### src/rtl/load_store_unit_pkg.sv
// load_store_unit_pkg
//   Shared definitions for the RV64 memory-stage load/store unit:
//   - MEM_WIDTH_* access-size codes (funct3[1:0]); funct3[2]=1 marks an unsigned load
//   - LSU_STATE_* encodings and the FSM state enum built on them
//   - helpers that classify and align the byte offset of an access
//   No ports; imported by load_store_unit and mem_lane_align.
package load_store_unit_pkg;

  localparam logic [1:0] MEM_WIDTH_BYTE  = 2'b00;
  localparam logic [1:0] MEM_WIDTH_HALF  = 2'b01;
  localparam logic [1:0] MEM_WIDTH_WORD  = 2'b10;
  localparam logic [1:0] MEM_WIDTH_DWORD = 2'b11;

  localparam logic [1:0] LSU_STATE_IDLE = 2'd0;
  localparam logic [1:0] LSU_STATE_REQ  = 2'd1;
  localparam logic [1:0] LSU_STATE_DONE = 2'd2;

  typedef enum logic [1:0] {
    ST_IDLE = LSU_STATE_IDLE,
    ST_REQ  = LSU_STATE_REQ,
    ST_DONE = LSU_STATE_DONE
  } lsu_state_e;

  // True when the offset is not a multiple of the access size.
  function automatic logic is_misaligned(input logic [1:0] size, input logic [2:0] off);
    logic result;
    case (size)
      MEM_WIDTH_BYTE: result = 1'b0;
      MEM_WIDTH_HALF: result = off[0];
      MEM_WIDTH_WORD: result = |off[1:0];
      default:        result = |off;
    endcase
    return result;
  endfunction

  // Clears the offset bits below the access size (natural alignment).
  function automatic logic [2:0] align_offset(input logic [1:0] size, input logic [2:0] off);
    logic [2:0] result;
    case (size)
      MEM_WIDTH_BYTE: result = off;
      MEM_WIDTH_HALF: result = {off[2:1], 1'b0};
      MEM_WIDTH_WORD: result = {off[2], 2'b00};
      default:        result = 3'b000;
    endcase
    return result;
  endfunction

endpackage

### src/rtl/load_store_unit_mem_lane_align.sv
// mem_lane_align
//   Purely combinational byte-lane steering between a 64-bit aligned data bus and
//   the pipeline's naturally sized operands.
//   Ports:
//     width      in  3   [1:0] access size, [2]=1 zero-extend loads
//     offset     in  3   byte offset inside the doubleword (already aligned)
//     store_data in  64  store operand
//     rdata      in  64  aligned doubleword read from memory
//     wstrb      out 8   byte enables for the store
//     wdata      out 64  store operand replicated across every lane of its size
//     load_data  out 64  selected lane, sign- or zero-extended
module mem_lane_align
  import load_store_unit_pkg::*;
(
  input  logic [2:0]  width,
  input  logic [2:0]  offset,
  input  logic [63:0] store_data,
  input  logic [63:0] rdata,
  output logic [7:0]  wstrb,
  output logic [63:0] wdata,
  output logic [63:0] load_data
);

  logic [63:0] lane;
  logic        is_unsigned;

  // Move the addressed byte down to bit 0 so every size extracts from the bottom.
  assign lane        = rdata >> {offset, 3'b000};
  assign is_unsigned = width[2];

  always_comb begin
    wstrb     = 8'h00;
    wdata     = 64'd0;
    load_data = 64'd0;
    case (width[1:0])
      MEM_WIDTH_BYTE: begin
        wstrb     = 8'h01 << offset;
        wdata     = {8{store_data[7:0]}};
        load_data = is_unsigned ? {56'd0, lane[7:0]} : {{56{lane[7]}}, lane[7:0]};
      end
      MEM_WIDTH_HALF: begin
        wstrb     = 8'h03 << offset;
        wdata     = {4{store_data[15:0]}};
        load_data = is_unsigned ? {48'd0, lane[15:0]} : {{48{lane[15]}}, lane[15:0]};
      end
      MEM_WIDTH_WORD: begin
        wstrb     = 8'h0F << offset;
        wdata     = {2{store_data[31:0]}};
        load_data = is_unsigned ? {32'd0, lane[31:0]} : {{32{lane[31]}}, lane[31:0]};
      end
      default: begin
        // Doubleword has no extension, so the unsigned flag is irrelevant.
        wstrb     = 8'hFF;
        wdata     = store_data;
        load_data = lane;
      end
    endcase
  end

endmodule

### src/rtl/load_store_unit.sv
// load_store_unit
//   Memory-stage access engine of the RV64 pipeline. Latches one load or store from
//   the pipeline, runs a req/ack doubleword bus cycle with byte strobes, returns the
//   extended load value and stalls the pipeline until the access retires.
//   Optional feature macro: LSU_MISALIGN_TRAP_EN
//     defined   - misaligned accesses skip the bus and retire with misalign_signal_out
//     undefined - misaligned accesses are forced to natural alignment
//   Parameter TIMEOUT_CYCLES (1..255): REQ cycles without ack before a bus error.
//   Ports:
//     clk_in, rst_n_in                     clock, synchronous active-low reset
//     mem_read_signal_in/mem_write_...     load/store request, sampled in IDLE
//     width_data_signal_in                 funct3 size/unsigned code
//     addr_in, store_data_in               effective address, store operand
//     load_data_out                        extended load result, held after done
//     stall_signal_out, done_signal_out    pipeline hold, 1-cycle retire pulse
//     bus_err_signal_out                   ack timeout, with done
//     misalign_signal_out                  misaligned trap, with done
//     dmem_req/we/addr/wdata/wstrb_out     data-memory request port
//     dmem_ack_in, dmem_rdata_in           data-memory response
module load_store_unit
  import load_store_unit_pkg::*;
#(
  parameter int TIMEOUT_CYCLES = 255
) (
  input  logic        clk_in,
  input  logic        rst_n_in,
  input  logic        mem_read_signal_in,
  input  logic        mem_write_signal_in,
  input  logic [2:0]  width_data_signal_in,
  input  logic [63:0] addr_in,
  input  logic [63:0] store_data_in,
  output logic [63:0] load_data_out,
  output logic        stall_signal_out,
  output logic        done_signal_out,
  output logic        bus_err_signal_out,
  output logic        misalign_signal_out,
  output logic        dmem_req_out,
  output logic        dmem_we_out,
  output logic [63:0] dmem_addr_out,
  output logic [63:0] dmem_wdata_out,
  output logic [7:0]  dmem_wstrb_out,
  input  logic        dmem_ack_in,
  input  logic [63:0] dmem_rdata_in
);

  localparam logic [7:0] TIMEOUT_LAST = 8'(TIMEOUT_CYCLES - 1);

  lsu_state_e  state;
  lsu_state_e  next_state;

  logic [63:3] addr_q;
  logic [2:0]  width_q;
  logic [2:0]  offset_q;
  logic [63:0] store_data_q;
  logic        we_q;
  logic        req_q;
  logic        err_q;
  logic [7:0]  timeout_cnt_q;
  logic [63:0] load_data_q;

  logic        access_req;
  logic        timeout_hit;
  logic [2:0]  offset_in;
  logic [7:0]  lane_wstrb;
  logic [63:0] lane_wdata;
  logic [63:0] lane_load;

`ifdef LSU_MISALIGN_TRAP_EN
  logic        misalign_in;
  logic        mis_q;
  assign misalign_in = is_misaligned(width_data_signal_in[1:0], addr_in[2:0]);
  assign offset_in   = addr_in[2:0];
`else
  assign offset_in   = align_offset(width_data_signal_in[1:0], addr_in[2:0]);
`endif

  assign access_req  = mem_read_signal_in | mem_write_signal_in;
  // Ack on the final allowed cycle still counts as success.
  assign timeout_hit = (state == ST_REQ) && !dmem_ack_in && (timeout_cnt_q == TIMEOUT_LAST);

  mem_lane_align u_lane_align (
    .width      (width_q),
    .offset     (offset_q),
    .store_data (store_data_q),
    .rdata      (dmem_rdata_in),
    .wstrb      (lane_wstrb),
    .wdata      (lane_wdata),
    .load_data  (lane_load)
  );

  always_ff @(posedge clk_in) begin
    if (!rst_n_in) begin
      state <= ST_IDLE;
    end else begin
      state <= next_state;
    end
  end

  always_comb begin
    next_state       = state;
    stall_signal_out = 1'b0;
    case (state)
      ST_IDLE: begin
        if (access_req) begin
          stall_signal_out = 1'b1;
`ifdef LSU_MISALIGN_TRAP_EN
          if (misalign_in) begin
            next_state = ST_DONE;
          end else begin
            next_state = ST_REQ;
          end
`else
          next_state = ST_REQ;
`endif
        end
      end
      ST_REQ: begin
        stall_signal_out = 1'b1;
        if (dmem_ack_in || timeout_hit) begin
          next_state = ST_DONE;
        end
      end
      ST_DONE: begin
        next_state = ST_IDLE;
      end
      default: begin
        next_state = ST_IDLE;
      end
    endcase
  end

  // Access latches, bus request, timeout counter and load result register.
  always_ff @(posedge clk_in) begin
    if (!rst_n_in) begin
      addr_q        <= '0;
      width_q       <= 3'd0;
      offset_q      <= 3'd0;
      store_data_q  <= 64'd0;
      we_q          <= 1'b0;
      req_q         <= 1'b0;
      err_q         <= 1'b0;
      timeout_cnt_q <= 8'd0;
      load_data_q   <= 64'd0;
`ifdef LSU_MISALIGN_TRAP_EN
      mis_q         <= 1'b0;
`endif
    end else begin
      case (state)
        ST_IDLE: begin
          err_q         <= 1'b0;
          timeout_cnt_q <= 8'd0;
`ifdef LSU_MISALIGN_TRAP_EN
          mis_q         <= 1'b0;
`endif
          if (access_req) begin
            addr_q       <= addr_in[63:3];
            width_q      <= width_data_signal_in;
            offset_q     <= offset_in;
            store_data_q <= store_data_in;
            // Read wins when both strobes are high.
            we_q         <= !mem_read_signal_in;
`ifdef LSU_MISALIGN_TRAP_EN
            if (misalign_in) begin
              mis_q       <= 1'b1;
              load_data_q <= 64'd0;
            end else begin
              req_q       <= 1'b1;
            end
`else
            req_q        <= 1'b1;
`endif
          end
        end
        ST_REQ: begin
          if (dmem_ack_in) begin
            req_q <= 1'b0;
            if (!we_q) begin
              load_data_q <= lane_load;
            end
          end else if (timeout_hit) begin
            req_q       <= 1'b0;
            err_q       <= 1'b1;
            load_data_q <= 64'd0;
          end else begin
            timeout_cnt_q <= timeout_cnt_q + 8'd1;
          end
        end
        default: begin
          req_q <= 1'b0;
        end
      endcase
    end
  end

  assign done_signal_out    = (state == ST_DONE);
  assign bus_err_signal_out = (state == ST_DONE) && err_q;
`ifdef LSU_MISALIGN_TRAP_EN
  assign misalign_signal_out = (state == ST_DONE) && mis_q;
`else
  assign misalign_signal_out = 1'b0;
`endif

  // Bus fields are only driven while a request is outstanding.
  assign load_data_out  = load_data_q;
  assign dmem_req_out   = req_q;
  assign dmem_we_out    = req_q & we_q;
  assign dmem_addr_out  = req_q ? {addr_q, 3'b000} : 64'd0;
  assign dmem_wdata_out = req_q ? lane_wdata : 64'd0;
  assign dmem_wstrb_out = (req_q && we_q) ? lane_wstrb : 8'h00;

endmodule

### config.mk
export PLATFORM = ihp-sg13g2
export DESIGN_NAME = load_store_unit
export DESIGN_NICKNAME = d
export VERILOG_FILES = /design/src/rtl/load_store_unit_pkg.sv /design/src/rtl/load_store_unit_mem_lane_align.sv /design/src/rtl/load_store_unit.sv
export SDC_FILE = /design/constraint.sdc
export NUM_CORES = 1
export LEC_CHECK = 0
export ABC_CLOCK_PERIOD_IN_PS = 1500
export BUFFER_PORTS_ARGS = -buffer_cell sg13g2_buf_2
export CORE_MARGIN = 24
export CORE_UTILIZATION = 50
export DETAILED_ROUTE_END_ITERATION = 10
export PLACE_DENSITY = 0.84
export REMOVE_ABC_BUFFERS = 1
export SYNTH_ARGS = -nofsm -noshare
export SYNTH_HDL_FRONTEND = slang
export SYNTH_SLANG_ARGS = --single-unit
### constraint.sdc
create_clock -name clk_in -period 1.5 [get_ports clk_in]
set_input_delay 0.15 -clock clk_in [delete_from_list [all_inputs] [get_ports clk_in]]
set_output_delay 0.15 -clock clk_in [all_outputs]
set_load 0.02 [all_outputs]
**Word level (Yosys, flattened, before mapping)**

Index checks and enable logic that the tools add are counted.
W data, S select, Z words.

- Register bits after elaboration: 208

- Reductions and logical operators: 18
- Bitwise operators: 2
- $add $sub $neg: 1
- Mux-type cells: 28
- Shifts and indexed selects: 4
- Equal/unequal tests: 14

Operator list:

| kind | count |
|---|---|
| $mux W64 | 8 |
| $pmux W64 S3 | 2 |
| $shr A64 B6 Y64 | 1 |
| $mux W8 | 3 |
| $pmux W8 S3 | 1 |
| $pmux W8 S2 | 1 |
| $ne A2 B2 Y1 const B | 5 |
| $pmux W3 S3 | 1 |
| $reduce_and A3 Y1 | 3 |
| $add A8 B1 Y8 const B | 1 |
| $eq A8 B8 Y1 const B | 1 |
| $shl A1 B3 Y8 const A | 1 |
| $shl A2 B3 Y8 const A | 1 |
| $shl A4 B3 Y8 const A | 1 |
| $eq A2 B1 Y1 const B | 3 |
| $eq A2 B2 Y1 const B | 3 |
| $logic_not A2 Y1 | 3 |
| $mux W1 | 6 |
| $pmux W1 S2 | 3 |
| $reduce_and A2 Y1 | 3 |
| $logic_and A1 B1 Y1 | 4 |
| $mux W2 | 2 |
| $pmux W2 S2 | 1 |
| $reduce_bool A2 Y1 | 2 |
| 6 further kinds | 7 |

**Longest topological paths before layout**

Gate-level depths: netlist of run 1.

- Depth in word-level cells: 6
- Depth in mapped cells: 9

**Cells and area by module**

A second synthesis of run 1 with hierarchy kept.

- Cell total of the unflattened synthesis: 1553
- Area, all modules: 24267.7 um2

By module, submodules not included:

| module | cells an instance | seq. area each (um2) | area an instance (um2) | instances |
|---|---|---|---|---|
| load_store_unit | 1097 | 10140.7 | 18455.4 | 1 |
| mem_lane_align | 456 | 0.0 | 5812.3 | 1 |

**Worst setup path after synthesis of run 1**

No wires, ideal clock.

- Kind: flip-flop to flip-flop
- From: reg offset_q[2]
- To: reg load_data_q[47] (netlist: load_data_out[47])
- Setup time: 138 ps
- Cell stages (with the launch flop): 9
- Data required time: 1362 ps
- Buffers on the path: 3
- Setup slack: 211 ps
- Arrival time: 1152 ps
- Cells stage by stage: dfrbpq_1 -> buf_16 -> mux2_2 -> mux4_1 -> and3_2 -> a221oi_1 -> buf_8 -> buf_16 -> a221oi_1

- Word-level cells in the longest chain between the ends: 5

Ends and longest elaborated chain:

| what | RTL line | source |
|---|---|---|
| from (decl) | load_store_unit.sv:53 | `logic [2:0] offset_q;` |
| from (signal assigned) | load_store_unit.sv:158 | `offset_q <= offset_in;` |
| $shr A64 B6 Y64 * | load_store_unit_mem_lane_align.sv:28 | `assign lane = rdata >> {offset, 3'b000};` |
| $mux W64, on equally long branches | load_store_unit_mem_lane_align.sv:49, load_store_unit_mem_lane_align.sv:39, load_store_unit_mem_lane_align.sv:44 |  |
| $pmux W64 S3 * | load_store_unit_mem_lane_align.sv:35 | `case (width[1:0])` |
| $mux W64 * | load_store_unit.sv:177 | `if (!we_q) begin` |
| $mux W64 * | load_store_unit.sv:175 | `if (dmem_ack_in) begin` |
| to (signal assigned) | load_store_unit.sv:178 | `load_data_q <= lane_load;` |
| to (decl) | load_store_unit.sv:59 | `logic [63:0] load_data_q;` |

Every way passes the cells marked *; elsewhere a longest branch is shown, timed or not. The select of a mux whose other input is x is not followed.
A chain may end at the register's enable or synchronous reset.

**Final worst setup path of run 1**

- From: reg offset_q[0]
- To: reg load_data_q[36] (netlist: load_data_out[36])

The elaborated chain is that of the path after synthesis.

==> results of run 1 <==
[power by group through the flow]
stage	clock network, mW	registers [mW]	logic (mW)
6_report	4.60	8.08	2.42
5_1_grt	4.80	8.11	2.60
4_1_cts	4.62	8.08	2.29
3_5_place_dp	0	8.14	2.22
3_3_place_gp	0	8.12	2.16
2_1_floorplan	0	8.20	1.26
[synthesized netlist by cell type, drive strengths merged]
cell type	count	area, sq um
nand2	338	2460
and3	1	12.7
dlygate4sd2	2	29.0
mux4	30	1140
or3	1	12.7
tielo	1	7.26
or2	2	18.1
tiehi	1	7.26
a21oi	196	1780
xor2	3	43.5
o21ai	70	635
a21o	2	25.4
a22oi	70	759
and2	92	835
inv	33	181
nor2	53	388
dlygate4sd1	1	14.5
nor2b	25	227
nor3	16	167
or4	1	14.5
xnor2	3	43.5
nand2b	28	254
buf	156	1800
a221oi	41	595
nand3b	3	38.1
dfrbpq	207	10100
nand4	4	43.5
nand3	20	181
mux2	90	1640
[worst max-delay path by stage]
stage | slack (ns) | end | cells after the start | startpoint
6_report | 0.02 | load_data_out[36]$_SDFFE_PN0P_ | 8 | offset_q[0]$_SDFFE_PN0P_
4_1_cts | 0.001 | dmem_wdata_out[17] | 6 | width_q[1]$_SDFFE_PN0P_
5_1_grt | -0.04 | load_data_out[53]$_SDFFE_PN0P_ | 7 | state[1]$_SDFFE_PN0P_
2_1_floorplan | -2.82 | offset_q[0]$_SDFFE_PN0P_ | 4 | state[0]$_SDFFE_PN0P_
3_3_place_gp | 0.08 | load_data_out[43]$_SDFFE_PN0P_ | 7 | offset_q[2]$_SDFFE_PN0P_
3_5_place_dp | 0.003 | load_data_out[32]$_SDFFE_PN0P_ | 7 | offset_q[2]$_SDFFE_PN0P_
[cell families (layout without fill, tap and decap cells)]
| group | count (synthesis) | after routing |
|---|---|---|
| AO/OA/AOI/OAI | 379 | 379 |
| XOR/XNOR | 6 | 6 |
| buffers and inverters | 192 | 740 |
| flip-flops | 207 | 207 |
| multiplexers | 120 | 120 |
| other | 2 | 211 |
| AND/OR/NAND/NOR | 584 | 584 |
[worst max-delay path, cell delays in order (launching register included)]
cell      delay (ns)
dfrbpq_2        0.23
buf_1           0.15
and2_1          0.10
a22oi_1         0.12
nand2_2         0.09
a221oi_1        0.24
buf_2           0.16
buf_2           0.14
a221oi_1        0.11
[metrics by stage]
stage | util | cell area [sq um] | setup TNS (ns)
after floorplan | - | 23200 | -507.92
after global placement | 0.627 | 28700 | 0
after detailed placement | 0.627 | 28700 | 0
after CTS | 0.666 | 30500 | 0
after global routing | 0.675 | 30900 | -0.313
final | 0.675 | 30900 | 0
[metal layers]
layer,up-vias,global-route usage,share of wire
Metal1,6628,-,-
Metal2,6447,0.303,0.48
Metal3,697,0.208,0.46
Metal4,12,0.00736,0.064
Metal5,-,0.00133,0.0034
[what timing repair did]
action / 4_1_cts / 5_1_grt
setup buffers: 3 / 8
pin swaps: 4 / 4
endpoints found under the setup margin: 123 / 137
endpoints found under the hold margin: 15 / 7
hold buffers: 15 / 7
resized for setup: 47 / 53
[layout make-up]
cell class | instances | area (sq um)
tie cells | 211 | 1530
inverters | 33 | 185
fillers | 2160 | 14900
multi-input cells | 1089 | 11400
repair buffers | 673 | 6300
flip-flops and latches | 207 | 10200
clock inverters | 1 | 5.44
clock buffers | 33 | 1390
[registers in the layout (all words and copies together) (netlist names)]
| signal | cells |
|---|---|
| load_data_out | 64 |
| addr_q | 61 |
| state | 2 |
| offset_q | 3 |
| timeout_cnt_q | 8 |
| we_q | 1 |
| store_data_q | 64 |
| width_q | 3 |
| err_q | 1 |
==> metrics.md, run 1 <==
| Metric | Value |
|---|---|
| Max_cap viols | 0 |
| Simple-gate portion of the synthesized area | 0.198 |
| R2R Path End | load_data_out[36]$_SDFFE_PN0P_ |
| Initial antenna violation count | 0 |
| Hold path startpoint | addr_in[26] |
| H-tree depth | 2 |
| Max clock buf depth | 3 |
| Vias | 13784 |
| First-pass GRT wire length | around 100000 microns |
| NetSw | 3.20 mW |
| Post-synthesis mux area share | 0.118 |
| Metal3 Wirelength | 32700 microns |
| Yosys cell types | 38 |
| Max VDD drop | 20000 uV |
| Worst Max-Slew Pin Slew | 0.378 ns |
| Static leakage | 1160 nW |
| Rel. slew slack | 0.849 |
| Power Internal | around 12 mW |
| Area grow syn2layout | 31.6% |
| Mapped Avg Cell Area | approximately 16 sq um |
| Clock power share | 0.305 |
| Placed Cells incl. Taps | 2181 |
| Total global-route track usage | 0.127 |
| Mapped cell area | 0.0235 sq mm |
| Number of routed nets with antenna violations | 0 |
| Layout cell share with drive strength beyond 1 | 0.245 |
| Setup Skew | 0.0120 ns |
| WL Metal4 | 4560 microns |
| Post-synthesis compound-gate area fraction | 0.161 |
| ANT cells | 0 |
| Final Hold Viols | 0 |
| Reg2reg setup slack | approximately 0.024 ns |
| Rows | 56 |
| Drt drc | 0 |
| Outcome | finished, final reports clean |
| Sw Share | 0.212 |
| Register bit total from synthesis | 207 |
| YS warnings | 1 |
| Pwr Density | 489 mW/mm^2 |
| Min-Delay Endpoint | addr_q[26]$_SDFFE_PN0P_ |
| Buffers on Ports | 401 |
| Final Non-Filler Cells | 2247 |
| Crit path required time | 1.66 ns |
| Setup CP Type | reg -> reg |
| Via/cell ratio | 6.13 |
| Clk root buf | buf_8 |
| Top Ports | 406 |
| Hold path cells | 3 |
| DP Worst Slack | 0.00256 ns |
| Period minus WS final | about 1.5 ns |
| Worst-Skew Late Latency | ~0.31 ns |
| Iter 0 DRT Violations | 1105 |
| Gate power share | 0.160 |
| Wire per inst | about 32 microns |
| Final wirelength | 71600 microns |
| Wl on Metal2 | approximately 34000 microns |
| Fmax | 678 MHz |
| Final Max Slew Viols | 0 |
| Min-Delay Path Class | in -> reg |
| Die Wd | roughly 260 microns |
| XOR/XNOR Fraction of Synth Area | 0.00371 |
| # setup viols final | 0 |
| Total Nets Final | 2446 |
| Gpl congestion | slightly above 0.6 |
| Cells after Synth | around 1500 |
| Final hold slack | 0.0176 ns |
| Setup ws final | 0.0244 ns |
| Most common cell after layout, fill and taps aside | buf_2 |
| Crit path DAT | 1.64 ns |
| Sequential area share after synthesis | 0.432 |
| Largest net degree at the start of global routing | 9 |
| Die ar. | 0.0701 sq mm |
| Sequential Power Share | 0.535 |
| Vias in the first global route | 13505 |
| Hpwl dp | about 57000 microns |
| Crit Path Max Fanout | 8 |
| Reg2reg start | offset_q[0]$_SDFFE_PN0P_ |
| Final worst-path cycle share | 0.984 |
| Total CTS buffers | 31 |
| TritonCTS clock tree | done |
| Tapcell count | 0 |
| Worst setup EP type | register |
| Core area | 0.0458 sq mm |
| Detailed-router iteration count before antenna repair | 5 |
| Largest family of logic cells by synthesized area | simple AND/OR/NAND/NOR gates |
| Worst Reg-to-Reg Cells | 8 |
| Setup crit start kind | register |
| RSZ-0062 raised after global routing | true |
| GRT overflow | 0 |
| Die height | 265 microns |
| Clk slew on worst S/H paths | approximately 0.03 ns |
| Starting Density | 0.513 |
| Max-fanout violation count | 0 |
| Total power | 15.1 mW |
| # clock sinks | 207 |
| Commonest cells after routing, fill and taps aside | 453 x buf_2, 335 x nand2_1, 207 x tiehi, 201 x dfrbpq_1, 192 x a21oi_1 |
(Power assumes the default switching activity.)
==> run 2: changes to the inputs <==
--- a/config.mk
+++ b/config.mk
@@ -7,10 +7,12 @@
 export LEC_CHECK = 0
 export ABC_CLOCK_PERIOD_IN_PS = 1500
 export BUFFER_PORTS_ARGS = -buffer_cell sg13g2_buf_2
+export CELL_PAD_IN_SITES_DETAIL_PLACEMENT = 2
+export CELL_PAD_IN_SITES_GLOBAL_PLACEMENT = 2
 export CORE_MARGIN = 24
-export CORE_UTILIZATION = 50
+export CORE_UTILIZATION = 34
 export DETAILED_ROUTE_END_ITERATION = 10
-export PLACE_DENSITY = 0.84
+export PLACE_DENSITY = 0.89
 export REMOVE_ABC_BUFFERS = 1
 export SYNTH_ARGS = -nofsm -noshare
 export SYNTH_HDL_FRONTEND = slang
==> run 2 against run 1 <==
Compared with the run above:
- the flow now finishes with violations (setup timing)
- sequential share of layout area down 0.31 points
- cell count is essentially flat
- core utilization is 21 points lower
- via count fell by 1.6%
- sequential power is essentially flat
- power increased by 1.3%
- combinational power up 5%
- global-route usage shrank 1.7 points
- routed wire length is 20% higher
- count of clock-buffer cells in the layout did not move
- critical endpoint is now load_data_out[16]$_SDFFE_PN0P_
- highest routed layer unchanged
==> metrics.md, run 2 (synthesis gave the netlist of run 1 again) <==
| Metric | Value |
|---|---|
| Top Ports | 406 (unchanged) |
| H-tree depth | 2 (unchanged) |
| Total CTS buffers | 31 (unchanged) |
| Period minus WS final | 1.53 ns (+0.0511 ns) |
| Worst setup EP type | register |
| GR Util Metal3 | 0.177 (-0.0311) |
| Sw Share | 0.221 (+0.00876) |
| TritonCTS clock tree | done |
| Initial antenna violation count | 0 (unchanged) |
| Core area | 0.0675 sq mm (+47%) |
| Crit path DAT | 1.70 ns (+0.06 ns) |
| Crit path required time | 1.67 ns (about the same) |
| Placed Cells incl. Taps | 2186 (+0.23%) |
| Buffers on Ports | 401 (unchanged) |
| Static leakage | 2400 nW (+110%) |
| Iter 0 DRT Violations | 900 (-19%) |
| Starting Density | 0.348 (-0.165) |
| Commonest cells after routing, fill and taps aside | 445 x buf_2, 335 x nand2_1, 207 x tiehi, 200 x dfrbpq_1, 191 x a21oi_1 |
| Final Max Slew Viols | 0 (unchanged) |
| Power Internal | 11.9 mW (+0.20%) |
| Rows | 68 (+21%) |
| Total Nets Final | 2448 (+0.082%) |
| Cell area after layout | 0.0312 sq mm (+0.96%) |
| First-pass GRT wire length | 122000 microns (+20%) |
| Max-fanout violation count | 0 (unchanged) |
| Drt drc | 0 (unchanged) |
| Hpwl dp | 69200 microns (+22%) |
| Sequential Power Share | 0.529 (-0.006) |
| # clock sinks | 207 (unchanged) |
| Crit Path Max Fanout | 8 (unchanged) |
| Vias | 13560 (-1.6%) |
| Final Non-Filler Cells | 2249 (+0.089%) |
| Largest net degree at the start of global routing | 9 (unchanged) |
| Max VDD drop | 16600 uV (-17%) |
| Setup crit start kind | register |
| Final Hold Viols | 0 (unchanged) |
| RSZ-0062 raised after global routing | true |
| Via/cell ratio | 6.03 (-1.7%) |
| Outcome | finished, violations left |
| GR Util Metal2 | 0.272 (-0.0306) |
| Worst-Skew Late Latency | 0.31 ns (about the same) |
| Die ar. | 0.0966 sq mm (+38%) |
| Max_cap viols | 0 (unchanged) |
| Die Wd | 311 microns (+17%) |
| ANT cells | 0 (unchanged) |
| Area grow syn2layout | 32.8% |
| Worst Max-Slew Pin Slew | 0.388 ns (+0.0104 ns) |
| Dpl cell area | 0.0289 sq mm (+0.50%) |
| Die height | 311 microns (+17%) |
| Max clock buf depth | 3 (unchanged) |
| Clock power share | 0.305 (about the same) |
| Total global-route track usage | 0.110 (-0.0170) |
| Tapcell count | 0 (unchanged) |
| Failing checks | setup timing |
| Number of routed nets with antenna violations | 0 (unchanged) |
| Detailed-router iteration count before antenna repair | 4 (-1) |
| Vias in the first global route | 14543 (+7.7%) |
| Rel. slew slack | 0.845 (-0.00416) |
| Clk slew on worst S/H paths | 0.03 ns (about the same) |
| Clk root buf | buf_8 |
| Final worst-path cycle share | 1.02 (+0.0341) |
| Gpl congestion | 0.602 (-2.2%) |
| Setup_tns | -0.0504 ns (-0.0504 ns) |
| GRT overflow | 0 (unchanged) |
| Layout cell share with drive strength beyond 1 | 0.256 (+0.0113) |
| Fmax | 655 MHz (-3.3%) |
| Gr busiest metal | Metal2 |
| Min-Delay Path Class | in -> reg |
| DP Worst Slack | -0.0605 ns (-0.0630 ns) |
| Metal4 track demand over resource | 0.00196 (-0.00540) |
| Most common cell after layout, fill and taps aside | buf_2 |
| Final hold slack | 0.0152 ns (-0.00238 ns) |
| Pwr Density | 490 mW/mm^2 (+0.37%) |
| Wire per inst | 38.0 microns (+19%) |
| # setup viols final | 7 (+7) |
| Final wirelength | 85600 microns (+20%) |
| Gate power share | 0.166 (+0.006) |
| Setup CP Type | reg -> reg |
| Setup Skew | 0.00947 ns (-0.00251 ns) |
| NetSw | 3.38 mW (+5.5%) |
| Setup ws final | -0.0267 ns (-0.0511 ns) |
-- run 2: what timing repair did --
item,CTS,global route
hold buffers,14,6
endpoints found under the hold margin,14,6
pin swaps,0,6
gates cloned,0,0
setup buffers,0,9
setup endpoints to repair,113,93
gates resized for setup,61,64
-- run 2: path summary, 6_finish.rpt --
| path | cells after the start | startpoint | endpoint | slack (ns) |
|---|---|---|---|---|
| worst min-delay path | 3 | store_data_in[33] | store_data_q[33]$_SDFFE_PN0P_ | 0.02 |
| worst max-delay path | 9 | offset_q[1]$_SDFFE_PN0P_ | load_data_out[16]$_SDFFE_PN0P_ | -0.03 |
| worst min register to register | 2 | store_data_q[42]$_SDFFE_PN0P_ | store_data_q[42]$_SDFFE_PN0P_ | 0.29 |
| worst max register to register | 9 | offset_q[1]$_SDFFE_PN0P_ | load_data_out[16]$_SDFFE_PN0P_ | -0.03 |
-- run 2: worst max-delay path: stages (launching register included) --
cell	delay, ns
dfrbpq_2	0.24
buf_8	0.11
buf_1	0.08
nor2_1	0.07
a22oi_1	0.18
a21oi_2	0.16
buf_8	0.13
o21ai_1	0.16
buf_4	0.17
nand3_1	0.09
-- run 2: metal layers --
| metal | routed length (microns) | part of all wire |
|---|---|---|
| Metal3 | 38300 | 0.45 |
| Metal5 | 4 | 0.000047 |
| Metal2 | 45300 | 0.53 |
| Metal4 | 1960 | 0.023 |
-- run 2: cell type report --
class | instances | area (sq um)
flip-flops and latches | 207 | 10200
tie cells | 211 | 1530
multi-input cells | 1089 | 11400
inverters | 33 | 191
clock buffers | 33 | 1390
clock inverters | 1 | 5.44
fillers | 4527 | 36300
repair buffers | 675 | 6530
-- run 2: stage by stage --
| step | power, mW | utilization |
|---|---|---|
| after floorplan | 9.46 | - |
| after global placement | 10.4 | 0.428 |
| after detailed placement | 10.5 | 0.428 |
| after CTS | 15.2 | 0.455 |
| after global routing | 15.8 | 0.462 |
| final | 15.3 | 0.462 |
-- run 2: power by group through the flow --
stage	Clock (mW)	Combinational (mW)	Sequential, mW
global route	4.91	2.74	8.12
finish	4.67	2.54	8.10
detailed placement	0	2.35	8.14
global placement	0	2.27	8.13
CTS	4.69	2.43	8.09
floorplan	0	1.26	8.20
==> run 3: changes to the inputs <==
--- a/config.mk
+++ b/config.mk
@@ -11,9 +11,12 @@
 export CELL_PAD_IN_SITES_GLOBAL_PLACEMENT = 2
 export CORE_MARGIN = 24
 export CORE_UTILIZATION = 34
+export CTS_CLUSTER_SIZE = 5
 export DETAILED_ROUTE_END_ITERATION = 10
+export MAX_ROUTING_LAYER = Metal4
 export PLACE_DENSITY = 0.89
 export REMOVE_ABC_BUFFERS = 1
 export SYNTH_ARGS = -nofsm -noshare
 export SYNTH_HDL_FRONTEND = slang
+export SYNTH_HIERARCHICAL = 1
 export SYNTH_SLANG_ARGS = --single-unit
==> run 3 against run 2 <==
Compared with the run above:
- the run still ends with setup timing unresolved
- count of clock-buffer cells in the layout rose by 25
- clock power rose by 63%
- worst setup slack got worse by 0.22 ns
- first-iteration DRC count rose by 100%
- combinational power rose by 60%
- area after synthesis rose by 3.3%
- sequential share of layout area fell by 5.1 points
- cell count rose by 12%
- largest cell class unchanged
- largest power group unchanged
- highest routed layer is now Metal4
==> metrics.md, run 3 <==
| Metric | Value |
|---|---|
| Rows | 70 (+2.9%) |
| Fmax | 573 MHz (-12%) |
| Clock power share | 0.381 (+0.076) |
| Iter 0 DRT Violations | 1805 (+100%) |
| Area leader, netlist | dfrbpq_1 |
| Setup Skew | 0.0198 ns (+0.0103 ns) |
| Max-fanout violation count | 0 (unchanged) |
| Final Max Slew Viols | 0 (unchanged) |
| Layout cell share with drive strength beyond 1 | 0.293 (+0.0364) |
| Reg2reg setup slack | -0.24 ns (-0.22 ns) |
| Die Wd | 315 microns (+1.4%) |
| Stages on worst setup path | 12 (+3) |
| Synth cell count leaders | 307 x nand2_1, 242 x a21oi_1, 207 x dfrbpq_1 |
| Failing checks | setup timing |
| Hpwl dp | 72300 microns (+4.5%) |
| Drt drc | 0 (unchanged) |
| Worst-Skew Late Latency | 0.35 ns (+0.04 ns) |
| GR Util Metal2 | 0.373 (+0.101) |
| NetSw | 5.07 mW (+50%) |
| Sequential area share after synthesis | 0.418 (-0.0138) |
| Most common cell after layout, fill and taps aside | buf_2 |
| Gr busiest metal | Metal2 |
| Starting Density | 0.344 (-0.00445) |
| Die ar. | 0.0993 sq mm (+2.8%) |
| Core area | 0.0706 sq mm (+4.6%) |
| Yosys cell types | 34 (-11%) |
| Final hold slack | 0.0245 ns (+0.00929 ns) |
| Sequential Power Share | 0.416 (-0.113) |
| Critical-path top delay cell | dfrbpq_2 |
| R2R Path End | load_data_out[53]$_SDFFE_PN0P_ |
| DP Worst Slack | -0.0832 ns (-0.0227 ns) |
| XOR/XNOR Fraction of Synth Area | 0.00239 (-0.00131) |
| Max VDD drop | 29400 uV (+77%) |
| Register bit total from synthesis | 207 (unchanged) |
| Initial antenna violation count | 3 (+3) |
| Gate power share | 0.203 (+0.037) |
| Buffers on Ports | 401 (unchanged) |
| Tapcell count | 0 (unchanged) |
| Number of routed nets with antenna violations | 0 (unchanged) |
| First-pass GRT wire length | 158000 microns (+29%) |
| Total global-route track usage | 0.199 (+0.0890) |
| Crit Path Max Fanout | 7 (-1) |
| Total Nets Final | 2711 (+11%) |
| YS warnings | 4 (+3) |
| Setup ws final | -0.244 ns (-0.218 ns) |
| RSZ-0062 raised after global routing | true |
| Clk slew on worst S/H paths | 0.03 ns (about the same) |
| Rel. slew slack | 0.867 (+0.0219) |
| Post-synthesis mux area share | 0.105 (-0.0136) |
| Largest family of logic cells by synthesized area | simple AND/OR/NAND/NOR gates |
| Gpl congestion | 0.771 (+28%) |
| Final worst-path cycle share | 1.16 (+0.145) |
| Post-synth top area share | 0.418 (-0.0138) |
| Simple-gate portion of the synthesized area | 0.219 (+0.0211) |
| Die height | 315 microns (+1.4%) |
| Mapped cell area | 0.0243 sq mm (+3.3%) |
| Mapped Avg Cell Area | 15.6 sq um (-0.89%) |
| Crit path required time | 1.72 ns (+0.05 ns) |
| Max clock buf depth | 3 (unchanged) |
| Crit path cell chain | buf_8 -> mux2_1 -> a22oi_1 -> a21oi_2 -> a221oi_1 -> buf_2 -> buf_16 -> buf_16 -> buf_1 -> nand2_2 -> a22oi_1 -> a21oi_1 |
| Max_cap viols | 0 (unchanged) |
| Worst Reg-to-Reg Cells | 12 (+3) |
| Final wirelength | 126000 microns (+48%) |
| H-tree depth | 3 (+1) |
| # setup viols final | 82 (+75) |
| Top-count cell post-synth | nand2_1 |
| CP endpoint | load_data_out[53]$_SDFFE_PN0P_ |
| GR Util Metal3 | 0.205 (+0.0278) |
| Commonest cells after routing, fill and taps aside | 404 x buf_2, 300 x nand2_1, 215 x a21oi_1, 207 x tiehi, 201 x dfrbpq_1 |
| Outcome | finished, violations left |
| Vias | 17483 (+29%) |
| Largest net degree at the start of global routing | 9 (unchanged) |
| Fillers | 4356 (-3.8%) |
| Reg2reg start | offset_q[0]$_SDFFE_PN0P_ |
| Top Ports | 406 (unchanged) |
| Cells taking the most area after synthesis | dfrbpq_1 42%, nand2_1 9.2%, a21oi_1 9.0% |
| Worst Max-Slew Pin Slew | 0.333 ns (-0.0549 ns) |
| Final Hold Viols | 0 (unchanged) |
| Sw Share | 0.254 (+0.0328) |
| Detailed-router iteration count before antenna repair | 5 (+1) |
| Setup_tns | -8.77 ns (-8.72 ns) |
| Setup CP Type | reg -> reg |
| Area grow syn2layout | 52.2% |
| Crit path DAT | 1.96 ns (+0.26 ns) |
| CP top delay family | compound AO/OA/AOI/OAI gates |
| Min-Delay Path Class | in -> reg |
| Core Util, Final | 0.523 (+0.0608) |
| # clock sinks | 207 (unchanged) |
| Dominant synthesized flop cell | dfrbpq_1 |
| Setup crit start kind | register |
| Crit path from | offset_q[0]$_SDFFE_PN0P_ |
| Via/cell ratio | 6.94 (+15%) |
| Static leakage | 2410 nW (+0.28%) |
| Pwr Density | 541 mW/mm^2 (+10%) |
| Post-synthesis compound-gate area fraction | 0.161 (-0.000923) |
| Worst setup EP type | register |
| Clk root buf | buf_8 |
| Metal4 track demand over resource | 0.0186 (+0.0166) |
| Total CTS buffers | 51 (+65%) |
| Period minus WS final | 1.74 ns (+0.218 ns) |
| GRT overflow | 0 (unchanged) |
| Cells after Synth | 1553 (+4.2%) |
| Wire per inst | 50.1 microns (+32%) |
| Worst path bufs/invs | 5 (+1) |
| TritonCTS clock tree | done |
| Worst path max stage delay | 0.23 ns (about the same) |
| Vias in the first global route | 16814 (+16%) |
| Power Internal | 14.9 mW (+25%) |
## run 3: changes by cell type in the layout (fill, tap and decap cells not counted), moves of 41 or more
cell and delta:
dlygate4sd3_1 +87, buf_8 +78, nand3_1 +54, buf_16 +41
buf_2 -41
## run 3: through the flow
stage | total power [mW] | std cells | cell area, sq um
6_report | 20.0 | 2520 | 37000
5_1_grt | 20.4 | 2520 | 37000
4_1_cts | 19.0 | 2468 | 34800
3_5_place_dp | 11.2 | 2280 | 29800
3_3_place_gp | 11.0 | 2278 | 29800
2_1_floorplan | 9.82 | 1600 | 23500
## run 3: timing repair
action / CTS / global route
hold buffers: 97 / 10
hold endpoints to repair: 97 / 10
setup endpoints to repair: 171 / 175
setup buffers: 36 / 42
gates resized for setup: 125 / 226
pin swaps: 21 / 70
cloned: 0 / 0
## run 3: worst min path at each step
| stage | cells after the start | start | endpoint | slack [ns] |
|---|---|---|---|---|
| floorplan | 2 | addr_in[10] | addr_q[10]$_SDFFE_PN0P_ | 0.26 |
| finish | 3 | addr_in[2] | offset_q[2]$_SDFFE_PN0P_ | 0.02 |
| global placement | 2 | store_data_q[37]$_SDFFE_PN0P_ | store_data_q[37]$_SDFFE_PN0P_ | 0.28 |
| global route | 3 | store_data_in[16] | store_data_q[16]$_SDFFE_PN0P_ | -0.005 |
| detailed placement | 2 | err_q$_SDFFE_PN0P_ | err_q$_SDFFE_PN0P_ | 0.29 |
| CTS | 3 | store_data_in[33] | store_data_q[33]$_SDFFE_PN0P_ | 0.0005 |
## run 3: worst reg2reg max path, delay by kind of cell, from the launching register on
| kind | cells | stage delay [ns] |
|---|---|---|
| compound gates | 5 | 0.60 |
| buf+inv | 5 | 0.54 |
| flops | 1 | 0.23 |
| mux | 1 | 0.19 |
| simple gates | 1 | 0.05 |
## run 3: final cells by class
| class | count | area [sq um] | area share |
|---|---|---|---|
| diodes | 4 | 21.8 | 0.000589 |
| clock buffers | 58 | 2410 | 0.0653 |
| inverters | 10 | 88.9 | 0.00241 |
| multi-input cells | 1172 | 12100 | 0.327 |
| flip-flops and latches | 207 | 10200 | 0.275 |
| tie cells | 211 | 1530 | 0.0414 |
| repair buffers | 858 | 10700 | 0.288 |
## run 3: cell families after synthesis
kind of cell / Yosys count
other: 2
and+or+nand+nor: 647
xor gates and xnor gates: 4
AOI/OAI and AO/OA: 405
buffers and inverters: 172
DFF: 207
muxes: 116
## run 3: power by group through the flow
stage	sequential (mW)	clock [mW]	combinational, mW
after detailed placement	8.29	0	2.86
after global routing	8.34	7.85	4.25
after global placement	8.27	0	2.73
after floorplan	8.36	0	1.46
after CTS	8.26	7.40	3.29
final	8.32	7.62	4.06
## run 3: per-layer routing
layer / wire length (microns) / up-vias / part of all wire
Metal1: - / 7241 / -
Metal2: 63800 / 9054 / 0.50
Metal3: 50000 / 1188 / 0.40
Metal4: 12500 / 0 / 0.099
Metal5: 0 / - / 0
